<file path="src/rtl/asteroids_pkg.sv">
// rtl/asteroids_pkg.sv - shared constants, direction/velocity helper and FSM states for the shot pool
//
// Purpose: common definitions imported by shot_manager and its helpers.
//   - screen dimension defaults
//   - direction encoding (clockwise from north, +y points down)
//   - shot speed constants and a direction -> (dx,dy) velocity lookup
//   - shot_manager FSM state encoding
package asteroids_pkg;

  localparam int SCREEN_W_DEF = 320;
  localparam int SCREEN_H_DEF = 240;

  localparam int SHOT_SPEED = 4;
  localparam int DIAG_SPEED = 3;

  localparam logic [2:0] DIR_N  = 3'd0;
  localparam logic [2:0] DIR_NE = 3'd1;
  localparam logic [2:0] DIR_E  = 3'd2;
  localparam logic [2:0] DIR_SE = 3'd3;
  localparam logic [2:0] DIR_S  = 3'd4;
  localparam logic [2:0] DIR_SW = 3'd5;
  localparam logic [2:0] DIR_W  = 3'd6;
  localparam logic [2:0] DIR_NW = 3'd7;

  typedef enum logic [2:0] {
    ST_IDLE,
    ST_UPDATE,
    ST_DRAW_REQ,
    ST_DRAW_WAIT,
    ST_DONE
  } shot_state_e;

  typedef struct packed {
    logic signed [3:0] dx;
    logic signed [3:0] dy;
  } shot_vel_t;

  // Axis directions move by 'speed', diagonals by DIAG_SPEED on each axis.
  function automatic shot_vel_t shot_vel(input logic [2:0] dir, input logic signed [3:0] speed);
    shot_vel_t         v;
    logic signed [3:0] dg;
    dg   = 4'(DIAG_SPEED);
    v.dx = '0;
    v.dy = '0;
    case (dir)
      DIR_N:  v.dy = -speed;
      DIR_NE: begin v.dx =  dg; v.dy = -dg; end
      DIR_E:  v.dx = speed;
      DIR_SE: begin v.dx =  dg; v.dy =  dg; end
      DIR_S:  v.dy = speed;
      DIR_SW: begin v.dx = -dg; v.dy =  dg; end
      DIR_W:  v.dx = -speed;
      DIR_NW: begin v.dx = -dg; v.dy = -dg; end
      default: ;
    endcase
    return v;
  endfunction

endpackage

</file>
<file path="src/rtl/wrap_add.sv">
// rtl/wrap_add.sv - position plus signed velocity with single-step wrap into [0, modulus)
//
// Purpose: one axis of a shot move. The sum is formed in signed 11 bits; one
// modulus is subtracted on overflow or added on underflow, which is enough
// because |velocity| is far smaller than the modulus.
// Ports:
//   pos_i  current position (< mod_i)
//   vel_i  signed per-frame velocity
//   mod_i  wrap modulus (screen width or height)
//   pos_o  wrapped position
module wrap_add (
  input  logic        [9:0] pos_i,
  input  logic signed [3:0] vel_i,
  input  logic        [9:0] mod_i,
  output logic        [9:0] pos_o
);

  logic signed [10:0] sum;
  logic signed [10:0] mod_s;

  always_comb begin
    mod_s = signed'({1'b0, mod_i});
    sum   = signed'({1'b0, pos_i}) + 11'(vel_i);
    if (sum >= mod_s) begin
      pos_o = 10'(sum - mod_s);
    end else if (sum < 0) begin
      pos_o = 10'(sum + mod_s);
    end else begin
      pos_o = sum[9:0];
    end
  end

endmodule

</file>
<file path="src/rtl/shot_manager.sv">
// rtl/shot_manager.sv - live player shot pool: allocate, move/age per frame, sequence sprite draws
//
// Purpose: holds NUM_SHOTS shot slots. A fire allocates the lowest free slot
// (deferred through a one-deep pending register while busy). Each frame_tick
// walks the slots once to move/age them, then walks them again issuing one
// shot_plot per live shot and waiting for shot_draw_done between plots.
// Ports:
//   clk, reset                       clock, synchronous active-high reset
//   frame_tick                       start of frame update (pulse)
//   fire, fire_x, fire_y, fire_dir   new shot request and its spawn state
//   kill_valid, kill_idx             clear one slot (out-of-range index ignored)
//   shot_draw_done                   drawer finished the current sprite
//   shot_plot, shot_x_pos,
//   shot_y_pos, shot_sprite_sel      one-cycle draw request and its sprite data
//   active_mask                      registered live-slot bitmap
//   busy                             FSM not in IDLE
//   frame_done                       one-cycle pulse when the frame's draws are complete
//   overrun                          sticky: frame_tick seen while busy
module shot_manager
  import asteroids_pkg::*;
#(
  parameter int NUM_SHOTS = 4,
  parameter int SCREEN_W  = SCREEN_W_DEF,
  parameter int SCREEN_H  = SCREEN_H_DEF,
  parameter int LIFETIME  = 60,
  parameter int SPEED     = SHOT_SPEED
) (
  input  logic                 clk,
  input  logic                 reset,
  input  logic                 frame_tick,
  input  logic                 fire,
  input  logic [9:0]           fire_x,
  input  logic [9:0]           fire_y,
  input  logic [2:0]           fire_dir,
  input  logic                 kill_valid,
  input  logic [2:0]           kill_idx,
  input  logic                 shot_draw_done,
  output logic                 shot_plot,
  output logic [9:0]           shot_x_pos,
  output logic [9:0]           shot_y_pos,
  output logic [2:0]           shot_sprite_sel,
  output logic [NUM_SHOTS-1:0] active_mask,
  output logic                 busy,
  output logic                 frame_done,
  output logic                 overrun
);

  localparam int            IW       = (NUM_SHOTS > 1) ? $clog2(NUM_SHOTS) : 1;
  localparam logic [IW-1:0] LAST_IDX = IW'(NUM_SHOTS - 1);

  shot_state_e          state_q;
  logic [IW-1:0]        idx_q;
  logic [NUM_SHOTS-1:0] active_q;
  logic [9:0]           x_q    [NUM_SHOTS];
  logic [9:0]           y_q    [NUM_SHOTS];
  logic [2:0]           dir_q  [NUM_SHOTS];
  logic [7:0]           life_q [NUM_SHOTS];

  logic                 pend_q;
  logic [9:0]           pend_x_q;
  logic [9:0]           pend_y_q;
  logic [2:0]           pend_dir_q;

  logic                 plot_q;
  logic [9:0]           out_x_q;
  logic [9:0]           out_y_q;
  logic [2:0]           out_sel_q;
  logic                 frame_done_q;
  logic                 overrun_q;

  logic                 alloc_req_d;
  logic                 alloc_ok_d;
  logic [IW-1:0]        alloc_slot_d;
  logic [9:0]           alloc_x_d;
  logic [9:0]           alloc_y_d;
  logic [2:0]           alloc_dir_d;
  logic                 kill_ok_d;
  logic [IW-1:0]        kill_slot_d;
  shot_vel_t            vel_d;
  logic [9:0]           upd_x_d;
  logic [9:0]           upd_y_d;

  // A deferred fire takes priority over a fresh one; the fresh one is then
  // re-queued into the pending register.
  always_comb begin
    alloc_req_d  = (state_q == ST_IDLE) && (pend_q || fire);
    alloc_x_d    = pend_q ? pend_x_q   : fire_x;
    alloc_y_d    = pend_q ? pend_y_q   : fire_y;
    alloc_dir_d  = pend_q ? pend_dir_q : fire_dir;
    alloc_ok_d   = 1'b0;
    alloc_slot_d = '0;
    // Descending scan so the lowest free slot is the one left selected.
    for (int i = NUM_SHOTS - 1; i >= 0; i--) begin
      if (!active_q[i]) begin
        alloc_ok_d   = 1'b1;
        alloc_slot_d = IW'(i);
      end
    end
  end

  always_comb begin
    kill_ok_d   = kill_valid && ({1'b0, kill_idx} < 4'(NUM_SHOTS));
    kill_slot_d = kill_idx[IW-1:0];
    vel_d       = shot_vel(dir_q[idx_q], 4'(SPEED));
  end

  wrap_add u_wrap_x (
    .pos_i (x_q[idx_q]),
    .vel_i (vel_d.dx),
    .mod_i (10'(SCREEN_W)),
    .pos_o (upd_x_d)
  );

  wrap_add u_wrap_y (
    .pos_i (y_q[idx_q]),
    .vel_i (vel_d.dy),
    .mod_i (10'(SCREEN_H)),
    .pos_o (upd_y_d)
  );

  always_ff @(posedge clk) begin
    if (reset) begin
      state_q      <= ST_IDLE;
      idx_q        <= '0;
      active_q     <= '0;
      pend_q       <= 1'b0;
      pend_x_q     <= '0;
      pend_y_q     <= '0;
      pend_dir_q   <= '0;
      plot_q       <= 1'b0;
      out_x_q      <= '0;
      out_y_q      <= '0;
      out_sel_q    <= '0;
      frame_done_q <= 1'b0;
      overrun_q    <= 1'b0;
      for (int i = 0; i < NUM_SHOTS; i++) begin
        x_q[i]    <= '0;
        y_q[i]    <= '0;
        dir_q[i]  <= '0;
        life_q[i] <= '0;
      end
    end else begin
      plot_q       <= 1'b0;
      frame_done_q <= 1'b0;

      if (frame_tick && (state_q != ST_IDLE)) begin
        overrun_q <= 1'b1;
      end

      case (state_q)
        ST_IDLE: begin
          if (alloc_req_d && alloc_ok_d) begin
            active_q[alloc_slot_d] <= 1'b1;
            x_q[alloc_slot_d]      <= alloc_x_d;
            y_q[alloc_slot_d]      <= alloc_y_d;
            dir_q[alloc_slot_d]    <= alloc_dir_d;
            life_q[alloc_slot_d]   <= 8'(LIFETIME);
          end
          if (pend_q) begin
            pend_q     <= fire;
            pend_x_q   <= fire_x;
            pend_y_q   <= fire_y;
            pend_dir_q <= fire_dir;
          end
          if (frame_tick) begin
            state_q <= ST_UPDATE;
            idx_q   <= '0;
          end
        end

        ST_UPDATE: begin
          if (active_q[idx_q]) begin
            if (life_q[idx_q] == 8'd1) begin
              active_q[idx_q] <= 1'b0;
              life_q[idx_q]   <= 8'd0;
            end else begin
              life_q[idx_q] <= life_q[idx_q] - 8'd1;
              x_q[idx_q]    <= upd_x_d;
              y_q[idx_q]    <= upd_y_d;
            end
          end
          if (idx_q == LAST_IDX) begin
            state_q <= ST_DRAW_REQ;
            idx_q   <= '0;
          end else begin
            idx_q <= idx_q + 1'b1;
          end
        end

        ST_DRAW_REQ: begin
          if (active_q[idx_q]) begin
            plot_q    <= 1'b1;
            out_x_q   <= x_q[idx_q];
            out_y_q   <= y_q[idx_q];
            out_sel_q <= dir_q[idx_q];
            state_q   <= ST_DRAW_WAIT;
          end else if (idx_q == LAST_IDX) begin
            state_q      <= ST_DONE;
            frame_done_q <= 1'b1;
          end else begin
            idx_q <= idx_q + 1'b1;
          end
        end

        ST_DRAW_WAIT: begin
          if (shot_draw_done) begin
            if (idx_q == LAST_IDX) begin
              state_q      <= ST_DONE;
              frame_done_q <= 1'b1;
            end else begin
              idx_q   <= idx_q + 1'b1;
              state_q <= ST_DRAW_REQ;
            end
          end
        end

        ST_DONE: begin
          state_q <= ST_IDLE;
        end

        default: state_q <= ST_IDLE;
      endcase

      if ((state_q != ST_IDLE) && fire && !pend_q) begin
        pend_q     <= 1'b1;
        pend_x_q   <= fire_x;
        pend_y_q   <= fire_y;
        pend_dir_q <= fire_dir;
      end

      // Last assignment wins: a kill overrides any same-cycle allocate/update.
      if (kill_ok_d) begin
        active_q[kill_slot_d] <= 1'b0;
      end
    end
  end

  assign shot_plot       = plot_q;
  assign shot_x_pos      = out_x_q;
  assign shot_y_pos      = out_y_q;
  assign shot_sprite_sel = out_sel_q;
  assign active_mask     = active_q;
  assign busy            = (state_q != ST_IDLE);
  assign frame_done      = frame_done_q;
  assign overrun         = overrun_q;

endmodule

</file>
<file path="config.mk">
export PLATFORM = ihp-sg13g2
export DESIGN_NAME = shot_manager
export DESIGN_NICKNAME = d
export VERILOG_FILES = /design/src/rtl/asteroids_pkg.sv /design/src/rtl/wrap_add.sv /design/src/rtl/shot_manager.sv
export SDC_FILE = /design/constraint.sdc
export NUM_CORES = 1
export LEC_CHECK = 0
export ABC_AREA = 1
export BUFFER_PORTS_ARGS = -buffer_cell sg13g2_buf_4
export CAP_MARGIN = 20
export CORE_MARGIN = 20
export CORE_UTILIZATION = 55
export CTS_CLUSTER_DIAMETER = 150
export DETAILED_ROUTE_END_ITERATION = 8
export HOLD_SLACK_MARGIN = 0.06
export PLACE_DENSITY = 0.78
export SLEW_MARGIN = 20
export SYNTH_ARGS = -nofsm -noshare
export SYNTH_HDL_FRONTEND = slang
export SYNTH_SLANG_ARGS = --single-unit
</file>
<file path="constraint.sdc">
create_clock -name clk -period 2 [get_ports clk]
set_input_delay 0.4 -clock clk [delete_from_list [all_inputs] [get_ports clk]]
set_output_delay 0.4 -clock clk [all_outputs]
set_load 0.01 [all_outputs]
</file>
# After elaboration in Yosys (flattened, before gate mapping)
# Memories as Yosys holds them, arrays and structs flattened. A register that Yosys moved wholly into a read port is not among the register bits.
# Cells that the tools add are included.
# word_totals
regBits	59
mem_bits_rw	124
in_bits	32
output_inout_bits	31
elab_cells	200
memories	4
# op_classes
n_addsub	8
n_lt_le_gt_ge	11
eq_ne	17
mux	107
bitwise	7
n_reduce_logical	33
# mem_list
name	words	width	read_ports	rd_ports_with_merged_regs	write_ports	line_no	rtl
x_q	4	10	1	1	4	shot_manager.sv:54	logic [9:0] x_q [NUM_SHOTS];
y_q	4	10	1	1	4	shot_manager.sv:55	logic [9:0] y_q [NUM_SHOTS];
life_q	4	8	1	1	4	shot_manager.sv:57	logic [7:0] life_q [NUM_SHOTS];
dir_q	4	3	1	1	4	shot_manager.sv:56	logic [2:0] dir_q [NUM_SHOTS];
# op_table
op	n
$mux W10	16
$mux W2	24
$reduce_or A10 Y1	4
$mux W1	38
$mux W3	11
$pmux W4 S4	2
$mux W8	3
$add A11 B4 Y11	2
$lt A11 B1 Y1 const B	2
$mux W4	5
$reduce_or A8 Y1	2
$eq A3 B2 Y1 const B	4
$eq A3 B3 Y1 const B	4
$pmux W3 S4	1
$ge A11 B10 Y1 const B	1
$ge A11 B9 Y1 const B	1
$add A10 B10 Y10 const B	1
$add A10 B9 Y10 const B	1
$reduce_or A2 Y1	5
$sub A10 B10 Y10 const B	1
$sub A10 B9 Y10 const B	1
$logic_and A1 B1 Y1	9
$lt A2 B3 Y1 const B	3
$and A4 B4 Y4	2
other kinds (27)	40

# Longest topological paths before layout
# Gate-level depths: netlist of the first run.
# logic_depth
ltp_word	14
mapped_depth	31
ltp_nobuf	30

# Modules after synthesis
# Synthesis of the first run repeated with hierarchy kept, for this count alone.
# hier_totals
cells_unflattened	1716
hier_area_um2	21870.6
# modules_own_cells
mod	instances	cells_each	area_each_um2	seq_area_each_um2
shot_manager	1	1267	17871.7	9062.9
wrap_add (u_wrap_y)	1	229	2033.9	0.0
wrap_add (u_wrap_x)	1	220	1964.9	0.0

# Worst setup path before layout of the first run
# No wires, ideal clock.
# synth_timing
path_type	flip-flop to flip-flop
from	register with a tool-made name
to	memory x_q[3][1]
setup_ns	0.122
arrival_time_ns	2.081
required_time_ns	1.878
slack_ns	-0.203
path_stages_with_launch	18
path_buffers	9
period_less_slack_ns	2.203
path_cell_list	dfrbpq_1 > buf_16 > buf_16 > buf_16 > buf_4 > buf_8 > buf_4 > a21oi_1 > a22oi_1 > and4_1 > buf_2 > nand4_1 > o21ai_1 > inv_1 > nor3_1 > buf_2 > buf_4 > mux2_1
# synth_lines
element	line_no
end: declaration	shot_manager.sv:54

==> out/metrics.yaml, run 1 <==
pin_count: 63
grt_max_degree: 17
synth_ff_type: "dfrbpq_1"
yosysTopAreaCellShare_pct: 48.4
whs_ps: 221
crit_path_end_kind: "register"
port_buffers: 62
multi_input_area_um2: 8360
rsz0062_at_grt: "yes"
synthMuxAreaShare_pct: 1.74
synthSimpleGateAreaFrac_pct: 23.0
timing.final.crit_share_pct: 132
synthToLayoutAreaGrowth_pct: 37.8
drt-total-wl_mm: 44.6
fp.coreArea_um2: 33400
clock_latency_ps: 380
worst-path-stages: 24
pre_cts_slack_ps: -390
cts_buffer_depth: 3
gp_congestion: 0.528
period_minus_slack_ps: 2640
ant_nets: 0
critPathMostFrequentCell: "nand2_2"
synth_compound_area_share_pct: 17.3
wl_per_cell_um: 23.5
synth_area_leaders: "dfrbpq_1 48%, nand2_1 11%, o21ai_1 9.5%"
layout_setup_ws_ps: -636
ys_warn_count: 1
min_path_type: "input pin to register"
numClockSinks: 185
crit_chain: "buf_8 -> buf_1 -> a21oi_1 -> o21ai_1 -> nand2_1 -> inv_1 -> nand3_1 -> buf_1 -> nor2b_2 -> nand2_2 -> nand3_1 -> nand3_1 -> nand4_1 -> nand2_2 -> nand2_2 -> a21oi_2 -> nand2_2 -> nand3_1 -> buf_1 -> a21oi_2 -> o21ai_1 -> buf_2 -> nand2_2 -> nand2_1"
critPathBufInv: 6
antenna_found_initial: 0
whs_path_depth: 3
grt_usage_pct: 11.2
crit_family: "simple AND/OR/NAND/NOR gates"
cts_root_buf: "buf_8"
drv_fanout: 1
clk_pin_slew_ps: 30
cts_tree: "done"
yosysSeqAreaShare_pct: 48.4
rrSetupSlack_ps: -640
start_kind: "register"
holdBufCountCts: 0
grt_overflow_total: 0
start_util_pct: 56.0
final_max_slew_viol_count: 0
ff_latch_area_um2: 9070
cp.required_ps: 2260
route.detailed.drc: 0
worstMarginPinSlew_ps: 352
drt-pass1-iter-count: 5
min-delay-start: "frame_tick"
synth-seq-cells: 185
nNetsFinal: 1928
fin_skew_ps: 8.13
cp_slowest_stage_delay_ps: 200
holdPathEnd: "overrun"
reg2regPathDepth: 24
max_freq_ghz: 0.379
synth_area_leader_cell: "dfrbpq_1"
syn_avg_cell_area_um2: 14.3
drt_iter0_drc: 759
hpwl_mm: 31.7
vias_per_cell: 5.72
die_area_um2: 50400
critPathMaxFanout: 6
nWellTaps: 0
die_x_um: 225
cts_buffers: 49
crit_slowest_cell: "dfrbpq_2"
htreeDepth: 5
grt_pass1_wl_mm: 67.3
die_h_um: 225
syn_inst: 1313
drive_gt1_share_pct: 19.2
max_cap_violations: 0
worst_ir_drop_vdd_v: 0.0141
rows: 48
slew_headroom_pct: 85.9
synth_xor_xnor_area_share_pct: 0.698
synth_comb_area_leader: "simple AND/OR/NAND/NOR gates"
synth_area_um2: 18700
status: "finished with violations"
antenna_cells: 0
grt_pass1_vias: 10364
path_class: "register to register"
r2r-end: "y_q[0][5]"
synthDistinctLibCells: 38
p_per_area_nw_per_um2: 621
setup_violations: 108
arrival_ps: 2890
finalHoldViolations: 0
vias: 10874
n_fill_cell: 1346
violations: "fanout limit, setup timing"
leakagePower_uw: 0.697
==> worst max path at each step <==
| stage | from | endpoint |
|---|---|---|
| 2_1_floorplan | register | x_q[0][6] |
| 3_3_place_gp | register | y_q[2][5] |
| 3_5_place_dp | register | y_q[0][7] |
| 4_1_cts | register | y_q[0][4] |
| 5_1_grt | register | y_q[0][5] |
| 6_report | register | y_q[0][5] |
==> layer usage <==
metal	routed length, um	vias to the layer above	GRT usage, %
Metal5	68	-	0
Metal4	3510	8	0.727
Metal3	18100	569	16.5
Metal2	22900	4865	29.0
Metal1	-	5432	-
==> sequential cells by signal, summed over array words and instances (netlist names), 4 cells and up, named ones only <==
register,cells
x_q,40
y_q,40
life_q,32
dir_q,12
pend_x_q,10
pend_y_q,10
shot_x_pos,10
shot_y_pos,10
active_mask,4
==> cell families after synthesis <==
logic type | count (synthesis)
AOI/OAI and AO/OA | 349
xor gates and xnor gates | 9
muxes | 18
and+or+nand+nor | 531
other | 1
buffers and inverters | 220
DFF | 185
==> cells in the mapped netlist (2+ instances only) <==
cell type	instances
nor3_1	11
nand2b_1	15
nor2_2	8
mux2_1	18
a22oi_1	23
nand2_2	31
buf_2	14
nor2b_1	22
nand2_1	295
a21o_1	4
nor4_1	5
nand4_1	4
inv_1	148
buf_1	34
and3_1	2
xnor2_1	5
dfrbpq_1	185
a21oi_1	120
inv_4	2
nor2_1	66
buf_16	3
nand3b_1	7
nand3_1	58
xor2_1	4
buf_8	5
o21ai_1	197
buf_4	8
a21oi_2	4
nand2b_2	2
inv_2	5
==> per-stage QoR <==
step | util (%) | instance area [um2] | setup TNS [ps] | power (uW) | std cells
2_1_floorplan | - | 20200 | -5690 | 9420 | 1497
3_3_place_gp | 68.2 | 22800 | -18200 | 11000 | 1778
3_5_place_dp | 68.2 | 22800 | -26550 | 11200 | 1778
4_1_cts | 75.5 | 25200 | -23680 | 15400 | 1884
5_1_grt | 77.2 | 25800 | -48290 | 16800 | 1901
6_report | 77.2 | 25800 | -30270 | 16000 | 1901
==> power breakdown <==
part	total, uW	switching [uW]	internal, uW
clock network	3560	1180	2380
registers	6140	213	5930
logic	6320	3520	2800
total	16000	4920	11100
==> cell usage in the layout, fill, tap and decap left out, types with 10 or more instances in the layout <==
cell type | Yosys | final
buf_16 | 3 | 26
a21oi_1 | 120 | 113
nor3_1 | 11 | 10
nand3_1 | 58 | 58
dfrbpq_1 | 185 | 183
nand2_2 | 31 | 95
buf_2 | 14 | 42
o21ai_1 | 197 | 197
nand2_1 | 295 | 231
a22oi_1 | 23 | 23
buf_4 | 8 | 76
nor2_2 | 8 | 21
inv_1 | 148 | 150
nor2_1 | 66 | 53
mux2_1 | 18 | 18
a21oi_2 | 4 | 11
buf_1 | 34 | 248
buf_8 | 5 | 69
nand2b_1 | 15 | 15
tiehi | 1 | 185
nor2b_1 | 22 | 19
==> layout make-up <==
class / instances / share of cell area, %
Sequential cell: 185 / 35.1
Clock buffer: 49 / 5.83
Clock inverter: 7 / 0.148
Timing Repair Buffer: 412 / 17.8
Tie cell: 185 / 5.20
Multi-Input combinational cell: 907 / 32.4
Inverter: 156 / 3.56
==> repair_timing <==
action / CTS / global route
setup buffers: 53 / 36
setup endpoints to repair: 112 / 116
hold endpoints to repair: 0 / 0
pin swaps: 42 / 63
resized for setup: 92 / 84
==> tightest hold or removal path: cells and delay by family <==
| family | cells | cell delay [ps] |
|---|---|---|
| AO/OA/AOI/OAI | 1 | 70 |
| buffers and inverters | 1 | 60 |
| AND/OR/NAND/NOR | 1 | 30 |
Power figures use the tool's default switching activity.
==> run 2, diff against run 1 <==
CORE_UTILIZATION = 56   (was 55)
CTS_BUF_LIST = sg13g2_buf_4 sg13g2_buf_8   (was default)
PLACE_DENSITY = 0.8   (was 0.78)
==> run 2 against run 1 <==
Net effect:
- the run still ends with fanout limit, setup timing unresolved
- non-clock buffer count shrank 48
- setup slack gained 39 ps
- clock skew grew 0.68 ps
- routed wire length shrank 7.6%
- via count shrank 4.6%
- power shrank 9.4%
- clock power shrank 19%
==> out/metrics.yaml, run 2 (same netlist as run 1, synthesis figures left out) <==
swShare_pct: 30.8
critPathMaxFanout: 7
max_cap_violations: 0
grt_overflow_total: 0
gp_congestion: 0.514
drt-pass1-iter-count: 5
grt_usage_pct: 11.1
grt_max_degree: 17
cts_tree: "done"
period_minus_slack_ps: 2600
crit_path_end_kind: "register"
arrival_ps: 2780
fin_cells: 1853
fin_tns_setup_ps: -27180
drv_fanout: 1
drive_gt1_share_pct: 15.2
fp.coreArea_um2: 32400
start_util_pct: 57.8
final_common_cell: "nand2_1"
path_class: "register to register"
route.detailed.drc: 0
final_max_slew_viol_count: 0
worstMarginPinSlew_ps: 338
start_kind: "register"
switching_power_uw: 4470
htreeDepth: 5
whs_path_depth: 2
critPathBufInv: 5
crit_slowest_cell: "dfrbpq_2"
p_per_area_nw_per_um2: 597
nNetsFinal: 1880
slew_headroom_pct: 86.5
pre_cts_slack_ps: -508
reg2regPathDepth: 27
hpwl_mm: 31.6
final_cell_mix: "269 x nand2_1, 230 x buf_1, 197 x o21ai_1"
pin_count: 63
cts_buffers: 49
worst_ir_drop_vdd_v: 0.0191
drt-total-wl_mm: 41.2
antenna_cells: 0
port_buffers: 62
violations: "fanout limit, setup timing"
vias: 10377
numClockSinks: 185
antenna_found_initial: 0
die_h_um: 223
grt_pass1_vias: 9907
vias_per_cell: 5.60
die_x_um: 223
rows: 47
ant_nets: 0
die_area_um2: 49700
cp_slowest_stage_delay_ps: 190
synthToLayoutAreaGrowth_pct: 29.9
setup_violations: 100
layout_setup_ws_ps: -597
nWellTaps: 0
p_int_uw: 10000
leakagePower_uw: 0.669
p_comb_share_pct: 37.8
reg_top3: "x_q x40, y_q x40, life_q x32"
cts_buffer_depth: 3
clock_latency_ps: 310
finalHoldViolations: 0
holdBufCountCts: 0
clockPowerShare_pct: 19.9
clk_pin_slew_ps: 30
p_seq_share_pct: 42.3
grt_pass1_wl_mm: 64.2
min_path_type: "input pin to register"
dp.cells: 1760
timing.final.crit_share_pct: 130
rsz0062_at_grt: "yes"
worst-path-stages: 27
status: "finished with violations"
crit_family: "simple AND/OR/NAND/NOR gates"
cp.required_ps: 2190
critPathMostFrequentCell: "nand2_2"
wl_per_cell_um: 22.2
whs_ps: 268
cts_root_buf: "buf_8"
fin_skew_ps: 8.81
drt_iter0_drc: 637
max_freq_ghz: 0.385
[run 2: changes by cell type in the layout (fill, tap and decap cells not counted), sizes merged]
cell / delta
buf: -48
[run 2: metrics by stage]
stage / area [um2] / util, % / total power (uW)
2_1_floorplan: 20200 / - / 9420
5_1_grt: 24300 / 75.1 / 15300
3_5_place_dp: 22600 / 69.9 / 11100
4_1_cts: 24100 / 74.4 / 14200
3_3_place_gp: 22600 / 69.9 / 11000
6_report: 24300 / 75.1 / 14500
[run 2: worst register-to-register path, delay by kind of cell, from the launching register on]
| family | cells | stage delay [ps] |
|---|---|---|
| AO/OA/AOI/OAI | 4 | 410 |
| buffers and inverters | 5 | 490 |
| flip-flops | 1 | 190 |
| AND/OR/NAND/NOR | 18 | 1400 |
[run 2: final timing paths]
check | from | to | slack, ps
worst max-delay path | register | x_q[3][6] | -600
worst min-delay path | reset | active_mask[0] | 270
worst max register to register | register | x_q[3][6] | -600
worst min register to register | pend_x_q[2] | pend_x_q[2] | 290
[run 2: cell type report]
class / instances / area, um2
inverters: 156 / 900
clock buffers: 49 / 1160
multi-input cells: 907 / 8180
tie cells: 185 / 1340
clock inverters: 7 / 38.1
flip-flops and latches: 185 / 9060
repair buffers: 364 / 3650
fillers: 1426 / 8070
[run 2: repair_timing]
item                       in CTS  in global routing
gates resized for setup        25                 30
setup buffers                  24                 17
pin swaps                      31                 37
setup endpoints to repair     112                116
[run 2: power by group through the flow]
stage          clock (uW)  sequential (uW)  combinational, uW
6_report             2880             6140               5490
5_1_grt              3070             6190               6030
4_1_cts              2900             6140               5180
3_5_place_dp            0             6180               4960
3_3_place_gp            0             6170               4810
2_1_floorplan           0             6130               3290
[run 2: metal layers]
metal	vias up	GRT usage, %	wire length (um)	part of all wire (%)
Metal1	5324	-	-	-
Metal2	4595	28.5	21200	51
Metal3	454	16.4	16900	41
Metal4	4	0.856	3090	7.5
Metal5	-	0	44	0.11
==> run 3, diff against run 2 <==
CORE_UTILIZATION = 25   (was 56)
PLACE_DENSITY = default   (was 0.8)
==> run 3 against run 2 <==
Net effect:
- the flow still finishes with violations (fanout limit, setup timing)
- non-clock buffer count is 134 higher
- critical path depth grew 4
- clock-buffer cell count is the same
- sequential cell count unchanged
- setup slack got worse by 47 ps
- critical path type unchanged
==> out/metrics.yaml, run 3 (same netlist as run 1, synthesis figures left out) <==
status: "finished with violations"
violations: "fanout limit, setup timing"
finalHoldViolations: 0
period_minus_slack_ps: 2640
pre_cts_slack_ps: -540
p_per_area_nw_per_um2: 594
worstMarginPinSlew_ps: 325
htreeDepth: 5
cp_slowest_stage_delay_ps: 190
numClockSinks: 185
max_freq_ghz: 0.378
grt_pass1_vias: 10728
critPathMaxFanout: 8
ant_nets: 0
die_x_um: 314
reg_top3: "x_q x40, y_q x40, life_q x32"
critPathBufInv: 28
clk_pin_slew_ps: 30
wl_per_cell_um: 23.4
slew_headroom_pct: 87.0
cts_tree: "done"
cts_root_buf: "buf_8"
crit_path_end_kind: "register"
crit_family: "buffers and inverters"
crit_slowest_cell: "dfrbpq_2"
drv_fanout: 1
vias: 10974
n_fill_cell: 4773
drt_iter0_drc: 651
antenna_found_initial: 0
critPathMostFrequentCell: "buf_1"
cts_buffer_depth: 3
start_util_pct: 25.6
layout_setup_ws_ps: -644
min_path_type: "input pin to register"
drive_gt1_share_pct: 18.0
hpwl_mm: 33.9
final_cell_mix: "330 x buf_1, 235 x nand2_1, 197 x o21ai_1"
final_common_cell: "buf_1"
setup_violations: 93
rows: 71
grt_pass1_wl_mm: 72.3
drt-total-wl_mm: 46.5
cts_buffers: 49
gp_congestion: 0.495
worst_ir_drop_vdd_v: 0.0219
drt-pass1-iter-count: 5
max_cap_violations: 0
nWellTaps: 0
vias_per_cell: 5.52
fp.coreArea_um2: 73300
cp.required_ps: 2190
holdBufCountCts: 0
grt_max_degree: 17
grt_overflow_total: 0
die_area_um2: 98400
rsz0062_at_grt: "yes"
die_h_um: 314
arrival_ps: 2830
clock_latency_ps: 310
whs_ps: 260
synthToLayoutAreaGrowth_pct: 37.5
fin_skew_ps: 4.98
nNetsFinal: 2014
antenna_cells: 0
port_buffers: 62
final_max_slew_viol_count: 0
start_kind: "register"
path_class: "register to register"
pin_count: 63
leakagePower_uw: 3.11
timing.final.crit_share_pct: 132
grt_usage_pct: 6.25
route.detailed.drc: 0
run 3: cell types whose count changed in the layout (fill, tap and decap cells not counted), sizes merged:
cell	change
buf	+134
run 3: layer usage:
| layer | routed length [um] | vias up | GRT usage [%] |
|---|---|---|---|
| Metal5 | 58 | - | 0 |
| Metal4 | 2820 | 7 | 0.468 |
| Metal3 | 19000 | 433 | 9.25 |
| Metal2 | 24600 | 4929 | 16.0 |
| Metal1 | - | 5605 | - |
run 3: layout make-up:
type	count	area, um2	area share (%)
clock buffer	49	1160	4.49
sequential	185	9070	35.2
timing repair buffer	498	4940	19.2
inverter	156	913	3.54
tie	185	1340	5.21
clock inverter	7	38.1	0.148
multi-input combinational	907	8310	32.3
run 3: worst reg2reg max path: cells and delay by family (launching register included):
family / cells / stage delay, ps
DFF: 1 / 190
buffers and inverters: 28 / 2070
AOI/OAI and AO/OA: 3 / 240
run 3: timing repair:
item / 4_1_cts / 5_1_grt
pin swaps: 45 / 45
setup buffers: 160 / 75
gates resized for setup: 77 / 67
endpoints found under the setup margin: 112 / 115
gates cloned: 0 / 0
run 3: metrics by stage:
step / area [um2] / utilization, % / setup TNS [ps] / total power, uW / instances
after global placement: 22700 / 31.0 / -30420 / 11100 / 1773
after floorplan: 20200 / - / -5690 / 9420 / 1497
after CTS: 25400 / 34.7 / -18530 / 14900 / 1984
final: 25800 / 35.1 / -25610 / 15300 / 1987
after global routing: 25800 / 35.1 / -39290 / 16200 / 1987
after detailed placement: 22800 / 31.0 / -38070 / 11300 / 1774
run 3: final timing paths:
kind                            slack, ps  cells after the start   startpoint            end
worst max register to register       -640                     31     register  shot_y_pos[1]
worst min-delay path                  260                      2        reset         pend_q
worst min register to register        290                      2  pend_x_q[1]    pend_x_q[1]
worst max-delay path                 -640                     31     register  shot_y_pos[1]
run 3: power by group:
group | total, uW | switching, uW | internal [uW]
clock network | 2900 | 1090 | 1810
logic | 6250 | 3490 | 2770
registers | 6140 | 212 | 5930
total | 15300 | 4790 | 10500
